<file path="src/rtl/alu_pkg.sv">
// alu_pkg: op and state encodings shared by seq_alu and the decoder.
//   ALU_* : 4-bit op select values
//   state_t : handshake FSM states
//   RSVD_FILL : fill bit for the result of reserved ops
//   is_iter() : true for the multi-cycle MUL/MULHU/DIVU/REMU group
package alu_pkg;

    localparam logic [3:0] ALU_AND   = 4'b0000;
    localparam logic [3:0] ALU_OR    = 4'b0001;
    localparam logic [3:0] ALU_ADD   = 4'b0010;
    localparam logic [3:0] ALU_XOR   = 4'b0011;
    localparam logic [3:0] ALU_SLL   = 4'b0100;
    localparam logic [3:0] ALU_SRL   = 4'b0101;
    localparam logic [3:0] ALU_SRA   = 4'b0110;
    localparam logic [3:0] ALU_SUB   = 4'b0111;
    localparam logic [3:0] ALU_SLT   = 4'b1000;
    localparam logic [3:0] ALU_SLTU  = 4'b1001;
    localparam logic [3:0] ALU_MUL   = 4'b1010;
    localparam logic [3:0] ALU_MULHU = 4'b1011;
    localparam logic [3:0] ALU_DIVU  = 4'b1100;
    localparam logic [3:0] ALU_REMU  = 4'b1101;

    // Reserved ops (1110/1111) return a result filled with this bit.
    localparam logic RSVD_FILL = 1'b0;

    typedef enum logic [1:0] {
        ST_IDLE = 2'd0,
        ST_BUSY = 2'd1,
        ST_DONE = 2'd2
    } state_t;

    function automatic logic is_iter(input logic [3:0] op);
        return (op == ALU_MUL) || (op == ALU_MULHU) ||
               (op == ALU_DIVU) || (op == ALU_REMU);
    endfunction

endpackage

</file>
<file path="src/rtl/seq_muldiv_core.sv">
// seq_muldiv_core: bit-serial unsigned multiply / restoring divide.
//   i_start  : load operands and begin WIDTH iterations
//   i_is_div : 1 = divide, 0 = multiply (latched at start)
//   i_flush  : abandon the current iteration sequence
//   o_done   : high during the last iteration cycle
//   o_lo/o_hi: post-step accumulator halves, valid with o_done
//              (mul: product low/high, div: quotient/remainder)
module seq_muldiv_core
    import alu_pkg::*;
#(
    parameter int WIDTH = 32
) (
    input  logic             clk,
    input  logic             rst_n,
    input  logic             i_flush,
    input  logic             i_start,
    input  logic             i_is_div,
    input  logic [WIDTH-1:0] i_a,
    input  logic [WIDTH-1:0] i_b,
    output logic             o_done,
    output logic [WIDTH-1:0] o_lo,
    output logic [WIDTH-1:0] o_hi
);

    localparam int CW = $clog2(WIDTH);

    logic [CW-1:0]      r_cnt;
    logic               r_busy;
    logic               r_div;
    logic [WIDTH-1:0]   r_b;
    logic [2*WIDTH-1:0] r_acc;
    logic [2*WIDTH-1:0] w_acc_nx;
    logic [WIDTH:0]     w_sum;
    logic [WIDTH:0]     w_rem;
    logic [WIDTH:0]     w_diff;

    always_comb begin
        // Multiply: add B into the upper half when the current multiplier
        // bit is set, then shift right; the carry lands in the top bit.
        w_sum  = {1'b0, r_acc[2*WIDTH-1:WIDTH]} + (r_acc[0] ? {1'b0, r_b} : '0);
        // Divide: remainder shifted left with the next dividend bit.
        w_rem  = r_acc[2*WIDTH-1:WIDTH-1];
        w_diff = w_rem - {1'b0, r_b};
        if (r_div) begin
            if (w_rem >= {1'b0, r_b})
                w_acc_nx = {w_diff[WIDTH-1:0], r_acc[WIDTH-2:0], 1'b1};
            else
                w_acc_nx = {w_rem[WIDTH-1:0], r_acc[WIDTH-2:0], 1'b0};
        end else begin
            w_acc_nx = {w_sum, r_acc[WIDTH-1:1]};
        end
    end

    assign o_done = r_busy && (r_cnt == '0);
    assign o_lo   = w_acc_nx[WIDTH-1:0];
    assign o_hi   = w_acc_nx[2*WIDTH-1:WIDTH];

    always_ff @(posedge clk or negedge rst_n) begin
        if (!rst_n) begin
            r_busy <= 1'b0;
            r_div  <= 1'b0;
            r_cnt  <= '0;
            r_b    <= '0;
            r_acc  <= '0;
        end else if (i_flush) begin
            r_busy <= 1'b0;
        end else if (i_start) begin
            r_busy <= 1'b1;
            r_div  <= i_is_div;
            r_cnt  <= CW'(WIDTH - 1);
            r_b    <= i_b;
            r_acc  <= {{WIDTH{1'b0}}, i_a};
        end else if (r_busy) begin
            r_acc <= w_acc_nx;
            r_cnt <= r_cnt - 1'b1;
            if (r_cnt == '0)
                r_busy <= 1'b0;
        end
    end

endmodule

</file>
<file path="src/rtl/seq_alu.sv">
// seq_alu: registered RV32 ALU with iterative MUL/MULHU/DIVU/REMU.
//   in_valid/in_ready  : op + operand handshake (accept only in IDLE)
//   out_valid/out_ready: result handshake, result/zero held in DONE
//   flush              : synchronous abort back to IDLE
//   result, zero       : registered result and (in1 == in2) of accepted op
//   busy               : iterative op in progress
module seq_alu
    import alu_pkg::*;
#(
    parameter int WIDTH = 32,
    parameter int SHW   = $clog2(WIDTH)
) (
    input  logic             clk,
    input  logic             rst_n,
    input  logic             flush,
    input  logic             in_valid,
    output logic             in_ready,
    input  logic [3:0]       op,
    input  logic [WIDTH-1:0] in1,
    input  logic [WIDTH-1:0] in2,
    output logic             out_valid,
    input  logic             out_ready,
    output logic [WIDTH-1:0] result,
    output logic             zero,
    output logic             busy
);

    state_t           r_state;
    state_t           w_state_nx;
    logic [3:0]       r_op;
    logic [WIDTH-1:0] r_result;
    logic             r_zero;
    logic [WIDTH-1:0] w_single;
    logic             w_accept;
    logic             w_iter;
    logic             w_core_done;
    logic [WIDTH-1:0] w_core_lo;
    logic [WIDTH-1:0] w_core_hi;

    // flush outranks accept, so a flushed cycle never starts an op.
    assign w_accept = in_valid && (r_state == ST_IDLE) && !flush;
    assign w_iter   = is_iter(op);

    always_comb begin
        w_single = {WIDTH{RSVD_FILL}};
        case (op)
            ALU_AND:  w_single = in1 & in2;
            ALU_OR:   w_single = in1 | in2;
            ALU_ADD:  w_single = in1 + in2;
            ALU_XOR:  w_single = in1 ^ in2;
            ALU_SLL:  w_single = in1 << in2[SHW-1:0];
            ALU_SRL:  w_single = in1 >> in2[SHW-1:0];
            ALU_SRA:  w_single = WIDTH'($signed(in1) >>> in2[SHW-1:0]);
            ALU_SUB:  w_single = in1 - in2;
            ALU_SLT:  w_single = {{(WIDTH-1){1'b0}}, $signed(in1) < $signed(in2)};
            ALU_SLTU: w_single = {{(WIDTH-1){1'b0}}, in1 < in2};
            default:  w_single = {WIDTH{RSVD_FILL}};
        endcase
    end

    seq_muldiv_core #(.WIDTH(WIDTH)) u_core (
        .clk      (clk),
        .rst_n    (rst_n),
        .i_flush  (flush),
        .i_start  (w_accept && w_iter),
        .i_is_div ((op == ALU_DIVU) || (op == ALU_REMU)),
        .i_a      (in1),
        .i_b      (in2),
        .o_done   (w_core_done),
        .o_lo     (w_core_lo),
        .o_hi     (w_core_hi)
    );

    always_comb begin
        w_state_nx = r_state;
        case (r_state)
            ST_IDLE: if (w_accept) w_state_nx = w_iter ? ST_BUSY : ST_DONE;
            ST_BUSY: if (w_core_done) w_state_nx = ST_DONE;
            ST_DONE: if (out_ready) w_state_nx = ST_IDLE;
            default: w_state_nx = ST_IDLE;
        endcase
        if (flush)
            w_state_nx = ST_IDLE;
    end

    always_ff @(posedge clk or negedge rst_n) begin
        if (!rst_n) begin
            r_state  <= ST_IDLE;
            r_op     <= ALU_AND;
            r_result <= '0;
            r_zero   <= 1'b0;
        end else begin
            r_state <= w_state_nx;
            if (w_accept) begin
                r_op   <= op;
                r_zero <= (in1 == in2);
                if (!w_iter)
                    r_result <= w_single;
            end else if (!flush && (r_state == ST_BUSY) && w_core_done) begin
                // MUL and DIVU take the low half (product low / quotient).
                r_result <= ((r_op == ALU_MUL) || (r_op == ALU_DIVU)) ? w_core_lo : w_core_hi;
            end
        end
    end

    assign in_ready  = (r_state == ST_IDLE);
    assign out_valid = (r_state == ST_DONE);
    assign busy      = (r_state == ST_BUSY);
    assign result    = r_result;
    assign zero      = r_zero;

endmodule
</file>
<file path="config.mk">
export PLATFORM = asap7
export DESIGN_NAME = seq_alu
export DESIGN_NICKNAME = d
export VERILOG_FILES = /design/src/rtl/alu_pkg.sv /design/src/rtl/seq_muldiv_core.sv /design/src/rtl/seq_alu.sv
export SDC_FILE = /design/constraint.sdc
export NUM_CORES = 1
export LEC_CHECK = 0
export ABC_CLOCK_PERIOD_IN_PS = 2440
export BUFFER_PORTS_ARGS = -buffer_cell BUFx4_ASAP7_75t_R
export CAP_MARGIN = 20
export CORE_MARGIN = 2.5
export CORE_UTILIZATION = 55
export CORNER = WC
export CTS_BUF_LIST = BUFx4_ASAP7_75t_R BUFx8_ASAP7_75t_R BUFx16f_ASAP7_75t_R
export CTS_CLUSTER_DIAMETER = 20
export DETAILED_ROUTE_END_ITERATION = 6
export GPL_TIMING_DRIVEN = 0
export HOLD_SLACK_MARGIN = 3.0
export PLACE_DENSITY = 0.74
export SLEW_MARGIN = 20
export SYNTH_ARGS = -nofsm -noshare
export SYNTH_HDL_FRONTEND = slang
export SYNTH_HIERARCHICAL = 1
export SYNTH_MINIMUM_KEEP_SIZE = 0
export SYNTH_SLANG_ARGS = --single-unit
</file>
<file path="constraint.sdc">
# times in ps, capacitances in fF
create_clock -name clk -period 2440 [get_ports clk]
set_input_delay 0 -clock clk [delete_from_list [all_inputs] [get_ports clk]]
set_output_delay 0 -clock clk [all_outputs]
set_load 0.5 [all_outputs]
</file>
==> impl_metrics.toml, run 1 <==
[run_status]
status = "finished clean"

[clock_network]
cts.sinks = 142
cts_max_level = 4
ctsRootBufferMaster = "BUFx8"
clock_latency_ps = 121
ctsLongestPathBuffers = 2
numCtsBuffers = 17
clk_pin_slew_ps = 20
cts_tree = "built"

[power_and_ir_drop]
power-per-cell-area_nw_per_um2 = 1500
leakage_nw = 4810
vdd_drop_max_v = 0.000870

[setup_path]
critical_path_class = "register to register"
path_common_cell = "AO21x1"
max_stage_delay_ps = 87
path_max_fanout = 10
reg2reg_depth = 21
reg2reg_from = "u_core/r_acc[0]$_DFFE_PN0P_"
critPathLaunchType = "register"
path_cells = "BUFx3 > BUFx6f > BUFx2 > BUFx3 > BUFx3 > BUFx2 > OR2x2 > FAx1 > INVx1 > OR4x1 > OA21x2 > AO31x2 > AO21x1 > OAI21x1 > AO221x1 > XOR2x2 > AO21x1 > AO21x1 > OA21x2 > AO32x1 > AO21x1"
rr_endpoint = "result[25]$_DFFE_PN0P_"
critical_path_required_ps = 2548
cp.arrival_ps = 1251
reg2reg_slack_ps = 1297
setup.worst_path.end_class = "register"
slowest_stage = "DFFASRHQNx1"

[synth]
synth.cell_area_um2 = 379
synth_adder_area_share_pct = 3.06
synth_compound_area_share_pct = 35.2
syn_inst = 3326
synth.distinct_cells = 55
seq_area_frac_synth_pct = 14.2
synthArstFlopShare_pct = 100
synthXorXnorAreaFrac_pct = 9.53
synthFlopType = "DFFASRHQNx1"
synth_comb_area_leader = "compound AO/OA/AOI/OAI gates"
yosys_warnings = 33
ys_ff_latch = 142
synthSimpleGateAreaFrac_pct = 28.9
syn_area_per_cell_um2 = 0.114

[cells_and_area]
final_area_um2 = 420
antennaDiodeCount = 0
areaGrowthSynthToFinish_pct = 11.0
seqCellArea_um2 = 53.8
layoutNonFillerInstCount = 3982
final_common_cell = "BUFx2"
layout.nets = 3806
multiInputGateArea_um2 = 291
final_cell_mix = "354 x BUFx2, 332 x AO21x1, 324 x AND2x2"
fillers = 3787
drive_above_1_share_pct = 47.7

[routing]
ant_nets = 0
first_iter_violations = 980
vias_per_cell = 9.48
drt-total-wl_um = 14200
num_vias = 37751
post_drt_wl_per_cell_um = 3.57
drcViolationCount = 0
first_pass_iters = 7

[placement]
placed_area_um2 = 404
place_inst = 3817
dp_hpwl_um = 11600
placement.io_buffers = 107
place_congestion = 0.792
pre_cts_slack_ps = 1318

[floorplan]
start_util_pct = 55.8
pin_count = 109
die_w_um = 31.2
die_area_um2 = 976
core_area_um2 = 679
row_count = 96
die_h_um = 31.2

[min_path]
hp-start = "in2[6]"
min_path_type = "primary input to register"
holdPathEnd = "u_core/r_b[6]$_DFFE_PN0P_"
holdPathStages = 5

[sta]
setup_viol = 0
hold_viol = 0
hold_slack_ps = 8.62
min_period_ps = 1143
fmax_ghz = 0.875
min_period_over_period_pct = 46.9
skew_ps = 10.7
worst_pin_slew_ps = 183
maxSlewViolCount = 0
max_slew_margin_pct = 42.8
rsz0062_at_grt = "false"
tns_ps = 0
finalWorstSetupSlack_ps = 1297

[grt]
grt_pass1_vias = 32494
grt_max_degree = 55
grt_pass1_wl_um = 19900
track_usage_pct = 16.7
gr-total-overflow = 0

[job]
max_cap_violations = 0
[registers in the layout, summed over array words and instances (netlist names)]
register and count:
zero 1, u_core/r_b 32, r_op 4, result 32, u_core/r_acc 64, u_core/r_div 1
r_state 2, u_core/r_cnt 5, u_core/r_busy 1
[Yosys cell counts, types with 23 or more instances]
cell | n | area (µm²)
NAND2x1 | 205 | 17.9
OR5x1 | 23 | 2.68
AOI21x1 | 68 | 7.93
OR4x1 | 52 | 5.31
BUFx2 | 221 | 16.1
XNOR2x2 | 156 | 25.0
OAI22x1 | 24 | 3.50
DFFASRHQNx1 | 142 | 53.8
OR3x1 | 150 | 13.1
AO32x1 | 46 | 5.37
OA211x2 | 183 | 21.3
OAI21x1 | 48 | 5.60
AND2x2 | 324 | 28.3
AO22x1 | 39 | 5.12
XOR2x2 | 57 | 9.14
AND4x1 | 57 | 5.82
NOR2x1 | 93 | 8.14
OR2x2 | 95 | 8.31
OA21x2 | 217 | 22.1
MAJx2 | 82 | 10.8
BUFx3 | 46 | 4.02
AO21x1 | 332 | 29.0
AND3x1 | 153 | 13.4
AOI211x1 | 25 | 4.37
AO221x1 | 48 | 7.00
INVx1 | 235 | 10.3
[worst max-delay path: cells and delay by family (launching register included)]
kind | cells | cell delay [ps]
AO/OA/AOI/OAI | 10 | 425
buffers and inverters | 7 | 369
AND/OR/NAND/NOR | 2 | 119
flip-flops | 1 | 87
adder cells (fa/ha/maj) | 1 | 65
XOR/XNOR | 1 | 47
[through the flow]
stage | utilization (%) | power (mW)
6_report | 61.9 | 0.632
5_1_grt | 61.9 | 0.645
4_1_cts | 61.9 | 0.622
3_5_place_dp | 59.5 | 0.550
3_3_place_gp | 59.3 | 0.546
2_1_floorplan | - | 0.469
[cell type report]
| type | count | share of cell area, % |
|---|---|---|
| Tap cell | 241 | 1.67 |
| Inverter | 241 | 2.53 |
| Clock buffer | 20 | 1.35 |
| Multi-Input combinational cell | 2652 | 69.1 |
| Buffer | 289 | 5.62 |
| Clock inverter | 11 | 0.198 |
| Sequential cell | 142 | 12.8 |
| Tie cell | 142 | 1.48 |
| Timing Repair Buffer | 244 | 5.25 |
[power by group]
group / internal [mW] / switching (mW)
sequential: 0.0783 / 0.0166
clock: 0.0404 / 0.0261
combinational: 0.230 / 0.236
total: 0.348 / 0.279
[per-layer routing]
layer  share of wire (%)  GRT usage [%]  vias to the layer above  routed length [µm]
M1                     -              -                    12589                   -
M2                    27           32.5                    19995                3770
M3                    50           35.8                     4353                7050
M4                    15           4.35                      772                2150
M5                   8.3           8.12                       28                1190
M6                  0.15         0.0621                       14                  22
M7                  0.34          0.520                        -                  49
[cell families after synthesis]
logic type	count (synthesis)
and+or+nand+nor	1193
AOI/OAI and AO/OA	1149
buffers and inverters	530
xor gates and xnor gates	224
DFF	142
adders and majority gates	86
other	2
[timing repair]
action,in CTS,in global routing
hold buffers,134,0
endpoints found under the hold margin,159,0
setup buffers,0,0
[how the worst max path moves through the flow]
stage,endpoint,startpoint,cells after the start
2_1_floorplan,result[31]$_DFFE_PN0P_,u_core/r_acc[0]$_DFFE_PN0P_,22
3_3_place_gp,result[25]$_DFFE_PN0P_,u_core/r_acc[0]$_DFFE_PN0P_,21
3_5_place_dp,result[25]$_DFFE_PN0P_,u_core/r_acc[0]$_DFFE_PN0P_,21
4_1_cts,result[25]$_DFFE_PN0P_,u_core/r_acc[0]$_DFFE_PN0P_,21
5_1_grt,result[31]$_DFFE_PN0P_,u_core/r_acc[0]$_DFFE_PN0P_,22
6_report,result[25]$_DFFE_PN0P_,u_core/r_acc[0]$_DFFE_PN0P_,21
(Power assumes the default switching activity.)
==> run 2: changes to the inputs <==
- ABC_AREA: default -> 1
- ABC_CLOCK_PERIOD_IN_PS: 2440 -> 1140
- clock period: 2440 -> 1140 ps (I/O delays scaled with it)
==> run 2 against run 1 <==
Power up 85%. Cell area up 12%. Synthesized cell count up 21%. Via count down 0.42%. Sequential share of layout area down 1.3 points. Utilization down 0.40 points. Worst setup slack worse by 1000 ps. Count of clock-buffer cells in the layout down 1. Global-route usage down 1.5 points. Sequential power up 110%. Die area up 10%. Register-to-register slack worse by 1000 ps. Critical endpoint is now result[31]$_DFFE_PN0P_.
==> impl_metrics.toml, run 2 <==
[synth]
synth_common_cells = "596 x NAND2x1, 546 x NOR2x1, 542 x INVx1"
syn_area_per_cell_um2 = 0.106
syn_inst = 4025
seq_area_frac_synth_pct = 12.7
synth_top_area_share_pct = 13.4
yosys.area.top_type = "OAI21x1"
synth_most_common_cell = "NAND2x1"
synth_area_leaders = "OAI21x1 13%, DFFASRHQNx1 13%, AOI21x1 12%"
yosys_warnings = 33
synthArstFlopShare_pct = 100
synth.cell_area_um2 = 425
synth.distinct_cells = 47
ys_ff_latch = 142
synthFlopType = "DFFASRHQNx1"

[sta]
fmax_ghz = 1.12
tns_ps = 0
min_period_over_period_pct = 78.0
hold_viol = 0
worst_pin_slew_ps = 243
setup_viol = 0
min_period_ps = 889
maxSlewViolCount = 0
rsz0062_at_grt = "false"
max_slew_margin_pct = 23.9
skew_ps = 10.4

[setup_path]
path_max_fanout = 10
cp.arrival_ps = 969
critical_path_required_ps = 1220
setup.worst_path.end_class = "register"
critical_path_class = "register to register"
reg2reg_slack_ps = 251
critPathLaunchType = "register"

[cells_and_area]
largest_register = "u_core/r_acc"
layout.nets = 4531
final_area_um2 = 469
antennaDiodeCount = 0
drive_above_1_share_pct = 23.1
areaGrowthSynthToFinish_pct = 10.6
final_common_cell = "NAND2x1"
largest_reg_flops = 64
final_cell_mix = "596 x NAND2x1, 546 x NOR2x1, 542 x INVx1"

[placement]
placement.io_buffers = 107
dp_hpwl_um = 12000
place_congestion = 0.722
placed_area_um2 = 450

[grt]
grt_max_degree = 51
gr-total-overflow = 0
track_usage_pct = 15.2
grt_pass1_wl_um = 19800
grt_pass1_vias = 33188

[clock_network]
clk_pin_slew_ps = 20
cts_setup_buffers = 0
ctsRootBufferMaster = "BUFx8"
ctsLongestPathBuffers = 2
clock_latency_ps = 117
cts_max_level = 4
numCtsBuffers = 17
cts_resized = 0
cts_tree = "built"
cts.sinks = 142

[routing]
drt-total-wl_um = 14000
drcViolationCount = 0
vias_per_cell = 7.96
post_drt_wl_per_cell_um = 2.97
ant_nets = 0
first_pass_iters = 4
first_iter_violations = 557
num_vias = 37591

[power_and_ir_drop]
p_int_uw = 585
power_frac_seq_pct = 16.9
switching_share_pct = 49.7
leakage_nw = 5180
power-per-cell-area_nw_per_um2 = 2500
power.share.clock_pct = 12.7
p_sw_uw = 582
vdd_drop_max_v = 0.00157
p_comb_share_pct = 70.4

[job]
max_cap_violations = 0

[floorplan]
row_count = 102
die_w_um = 32.8
pin_count = 109
die_h_um = 32.8
core_area_um2 = 763
start_util_pct = 55.7
die_area_um2 = 1070

[min_path]
min_path_type = "primary input to asynchronous set/reset pin"

[run_status]
status = "finished clean"
-- run 2: cell types whose count changed after synthesis, sizes merged, moves of 68 or more --
| cell | change |
|---|---|
| BUF | -68 |
| OAI21 | +439 |
| XNOR2 | -115 |
| OA21 | -75 |
| OR2 | -83 |
| AND2 | -217 |
| MAJ | -76 |
| AOI21 | +382 |
| NOR2 | +479 |
| OR3 | -122 |
| NAND2 | +417 |
| INV | +325 |
| AND3 | -89 |
| OA211 | -178 |
-- run 2: power by group through the flow --
stage                     logic, mW  clock network [mW]  registers [mW]
final                         0.825               0.148           0.198
after CTS                     0.816               0.148           0.198
after global routing          0.854               0.153           0.201
after detailed placement      0.797                   0           0.199
after floorplan               0.669                   0           0.194
after global placement        0.793                   0           0.199
-- run 2: stage by stage --
| stage | setup slack [ps] | instances | hold WS (ps) | power (mW) | util, % |
|---|---|---|---|---|---|
| 5_1_grt | 217 | 4723 | 3.10 | 1.21 | 61.5 |
| 4_1_cts | 266 | 4722 | 3.08 | 1.16 | 61.5 |
| 3_3_place_gp | 282 | 4528 | 47.5 | 0.992 | 58.9 |
| 2_1_floorplan | 407 | 4165 | -28.2 | 0.863 | - |
| 3_5_place_dp | 276 | 4531 | 6.37 | 0.997 | 59.0 |
| 6_report | 251 | 4723 | 5.35 | 1.17 | 61.5 |
-- run 2: cell families after synthesis --
group	Yosys count	synth area share, %
compound gates	1432	37.2
buf+inv	787	10.9
other cells	2	0.0206
xor+xnor	159	6.03
fa+ha+maj	10	0.378
flops	142	12.7
simple gates	1493	32.8
-- run 2: critical path, cell delays in order, from the launching register on --
cell and delay (ps):
DFFASRHQNx1 107, BUFx3 59, BUFx6f 45, NOR2x1 37, INVx1 32, FAx1 59
AOI211x1 76, NOR2x1 55, NAND2x1 26, NAND2x1 40, NAND3x1 34, INVx1 33
OAI21x1 21, AOI21x1 28, AOI21x1 32, INVx1 18, INVx1 17, NOR2x1 18
AO21x1 32, OA21x2 38, OAI21x1 21, NAND2x1 18
-- run 2: routing by layer --
layer,up-vias,GRT usage (%),share of wire [%],wire (µm)
M1,13685,-,-,-
M2,20487,29.1,28,3990
M3,2917,34.5,53,7430
M4,498,2.22,11,1540
M5,4,7.19,7.5,1050
M6,0,0,0.014,2
M7,-,0,0,0
-- run 2: worst paths after layout --
| kind | startpoint | end | depth (start not counted) |
|---|---|---|---|
| max | u_core/r_acc[0]$_DFFE_PN0P_ | result[31]$_DFFE_PN0P_ | 21 |
| min reg2reg | result[12]$_DFFE_PN0P_ | result[12]$_DFFE_PN0P_ | 1 |
| max in group asynchronous | rst_n | u_core/r_b[3]$_DFFE_PN0P_ | 8 |
| max reg2reg | u_core/r_acc[0]$_DFFE_PN0P_ | result[31]$_DFFE_PN0P_ | 21 |
| min | rst_n | u_core/r_acc[24]$_DFFE_PN0P_ | 5 |
| min in group clk | in2[19] | u_core/r_b[19]$_DFFE_PN0P_ | 4 |
-- run 2: repair_timing --
action                                  CTS  global route
hold buffers                            159             1
endpoints found under the hold margin   175             1
endpoints found under the setup margin    0             0
-- run 2: layout make-up --
cell class / instances / area (µm²)
Tie cell: 142 / 6.21
Inverter: 566 / 25.2
Fill cell: 4516 / 293
Buffer: 221 / 21.1
Sequential cell: 142 / 53.8
Clock inverter: 13 / 1.92
Clock buffer: 19 / 5.58
Timing Repair Buffer: 270 / 23.7
Multi-Input combinational cell: 3094 / 324
Tap cell: 256 / 7.46
==> run 3: changes to the inputs <==
- ABC_CLOCK_PERIOD_IN_PS: 1140 -> 895
- clock period: 1140 -> 895 ps (I/O delays scaled with it)
==> run 3 against run 2 <==
Worst setup slack lost 230 ps. Combinational power increased by 27%. Non-clock buffer count is 1 higher. Hold slack lost 0.16 ps. Sequential share of layout area barely moved. Cell area about the same. Fmax grew 2.3%. Cell count about the same. Via count down 0.40%. Critical endpoint is now result[0]$_DFFE_PN0P_.
==> impl_metrics.toml, run 3 (same netlist as run 2, synthesis figures left out) <==
[run_status]
status = "finished clean"

[routing]
first_iter_violations = 664
wirelength_m2_um = 3970
vias_per_cell = 7.93
dr_wl_m4_um = 1550
drt-total-wl_um = 14000
first_pass_iters = 4
ant_nets = 0
num_vias = 37442
drcViolationCount = 0
wl_m3_um = 7430
post_drt_wl_per_cell_um = 2.96

[clock_network]
ctsLongestPathBuffers = 2
cts_max_level = 4
ctsRootBufferMaster = "BUFx8"
cts_tree = "built"
cts.sinks = 142
clock_latency_ps = 117
numCtsBuffers = 17
clk_pin_slew_ps = 20

[setup_path]
setup.worst_path.end_class = "register"
reg2reg_slack_ps = 26
critPathLaunchType = "register"
reg2reg_depth = 21
path_max_fanout = 10
reg2reg_from = "u_core/r_b[28]$_DFFE_PN0P_"
rr_endpoint = "result[0]$_DFFE_PN0P_"
cp.arrival_ps = 950
critical_path_required_ps = 976
crit_end = "result[0]$_DFFE_PN0P_"
cp-startpoint = "u_core/r_b[28]$_DFFE_PN0P_"
critical_path_class = "register to register"

[sta]
hold_slack_ps = 5.18
min_period_over_period_pct = 97.1
fmax_ghz = 1.15
min_period_ps = 869
skew_ps = 10.3
worst_pin_slew_ps = 242
setup_viol = 0
maxSlewViolCount = 0
tns_ps = 0
hold_viol = 0
rsz0062_at_grt = "false"
max_slew_margin_pct = 24.3

[cells_and_area]
final_cell_mix = "596 x NAND2x1, 546 x NOR2x1, 542 x INVx1"
areaGrowthSynthToFinish_pct = 10.6
layout.nets = 4532
seqCellArea_um2 = 53.8
largest_reg_flops = 64
final_common_cell = "NAND2x1"
final_area_um2 = 470
fillers = 4516
drive_above_1_share_pct = 23.1
largest_register = "u_core/r_acc"
antennaDiodeCount = 0
multiInputGateArea_um2 = 324
finish.utilization_pct = 61.5

[placement]
placed_area_um2 = 450
dp_hpwl_um = 12000
placement.io_buffers = 107
place_congestion = 0.722

[floorplan]
die_area_um2 = 1070
core_area_um2 = 763
row_count = 102
pin_count = 109
die_h_um = 32.8
die_w_um = 32.8
start_util_pct = 55.7

[grt]
gr-total-overflow = 0
grt_pass1_vias = 33188
track_usage_pct = 15.2
grt_max_degree = 51
grt_pass1_wl_um = 19800

[power_and_ir_drop]
leakage_nw = 5180
vdd_drop_max_v = 0.00199
p_total_mw = 1.49
power-per-cell-area_nw_per_um2 = 3180

[min_path]
min_path_type = "primary input to asynchronous set/reset pin"

[job]
max_cap_violations = 0
run 3: worst min-delay path by stage:
stage	from	end	slack (ps)	cells after the start
3_5_place_dp	rst_n	u_core/r_b[29]$_DFFE_PN0P_	6	1
2_1_floorplan	rst_n	r_op[0]$_DFFE_PN0P_	-28	0
3_3_place_gp	op[0]	r_op[0]$_DFFE_PN0P_	48	2
4_1_cts	in1[3]	u_core/r_acc[3]$_DFFE_PN0P_	3	5
6_report	rst_n	u_core/r_acc[24]$_DFFE_PN0P_	5	5
5_1_grt	in1[11]	u_core/r_acc[11]$_DFFE_PN0P_	3	5
run 3: final cells by class:
cell class | instances | share of cell area (%)
multi-input combinational | 3094 | 69.1
buffer | 221 | 4.49
clock buffer | 19 | 1.19
tie | 142 | 1.32
sequential | 142 | 11.5
inverter | 566 | 5.37
tap | 256 | 1.59
clock inverter | 13 | 0.410
timing repair buffer | 271 | 5.07
run 3: what timing repair did:
| item | CTS | global route |
|---|---|---|
| endpoints found under the setup margin | 0 | 5 |
| endpoints found under the hold margin | 175 | 1 |
| gates resized for setup | 0 | 0 |
| setup buffers | 0 | 1 |
| hold buffers | 159 | 1 |
run 3: metrics by stage:
stage	worst slack (ps)	std cells
floorplan	162	4165
global placement	36.9	4528
detailed placement	31.0	4531
CTS	20.8	4722
global route	6.83	4724
finish	25.8	4724
run 3: routing by layer:
layer	GRT usage [%]	vias up	part of all wire, %
M2	29.1	20288	28
M7	0	-	0
M4	2.22	480	11
M5	7.19	4	7.4
M3	34.5	2983	53
M6	0	0	0.057
M1	-	13687	-
run 3: power breakdown:
group / internal (mW) / switching [mW] / leakage [nW] / total, mW
clock network: 0.112 / 0.0771 / 143 / 0.189
registers: 0.209 / 0.0432 / 325 / 0.253
logic: 0.424 / 0.621 / 4710 / 1.05
total: 0.745 / 0.741 / 5180 / 1.49
run 3: critical path, cell delays in order (launching register included):
cell         delay [ps]
DFFASRHQNx1         125
INVx1                48
NAND2x1              33
NAND2x2              38
NOR2x1               38
INVx1                24
NOR2x1               30
NAND3x1              34
NOR2x1               27
AOI21x1              70
NAND2x2              46
BUFx12f              43
BUFx12f              35
NAND2x1              22
AOI21x1              26
INVx1                18
INVx1                15
NOR2x1               16
AO21x1               36
OA21x2               44
OAI21x1              28
NAND2x2              19
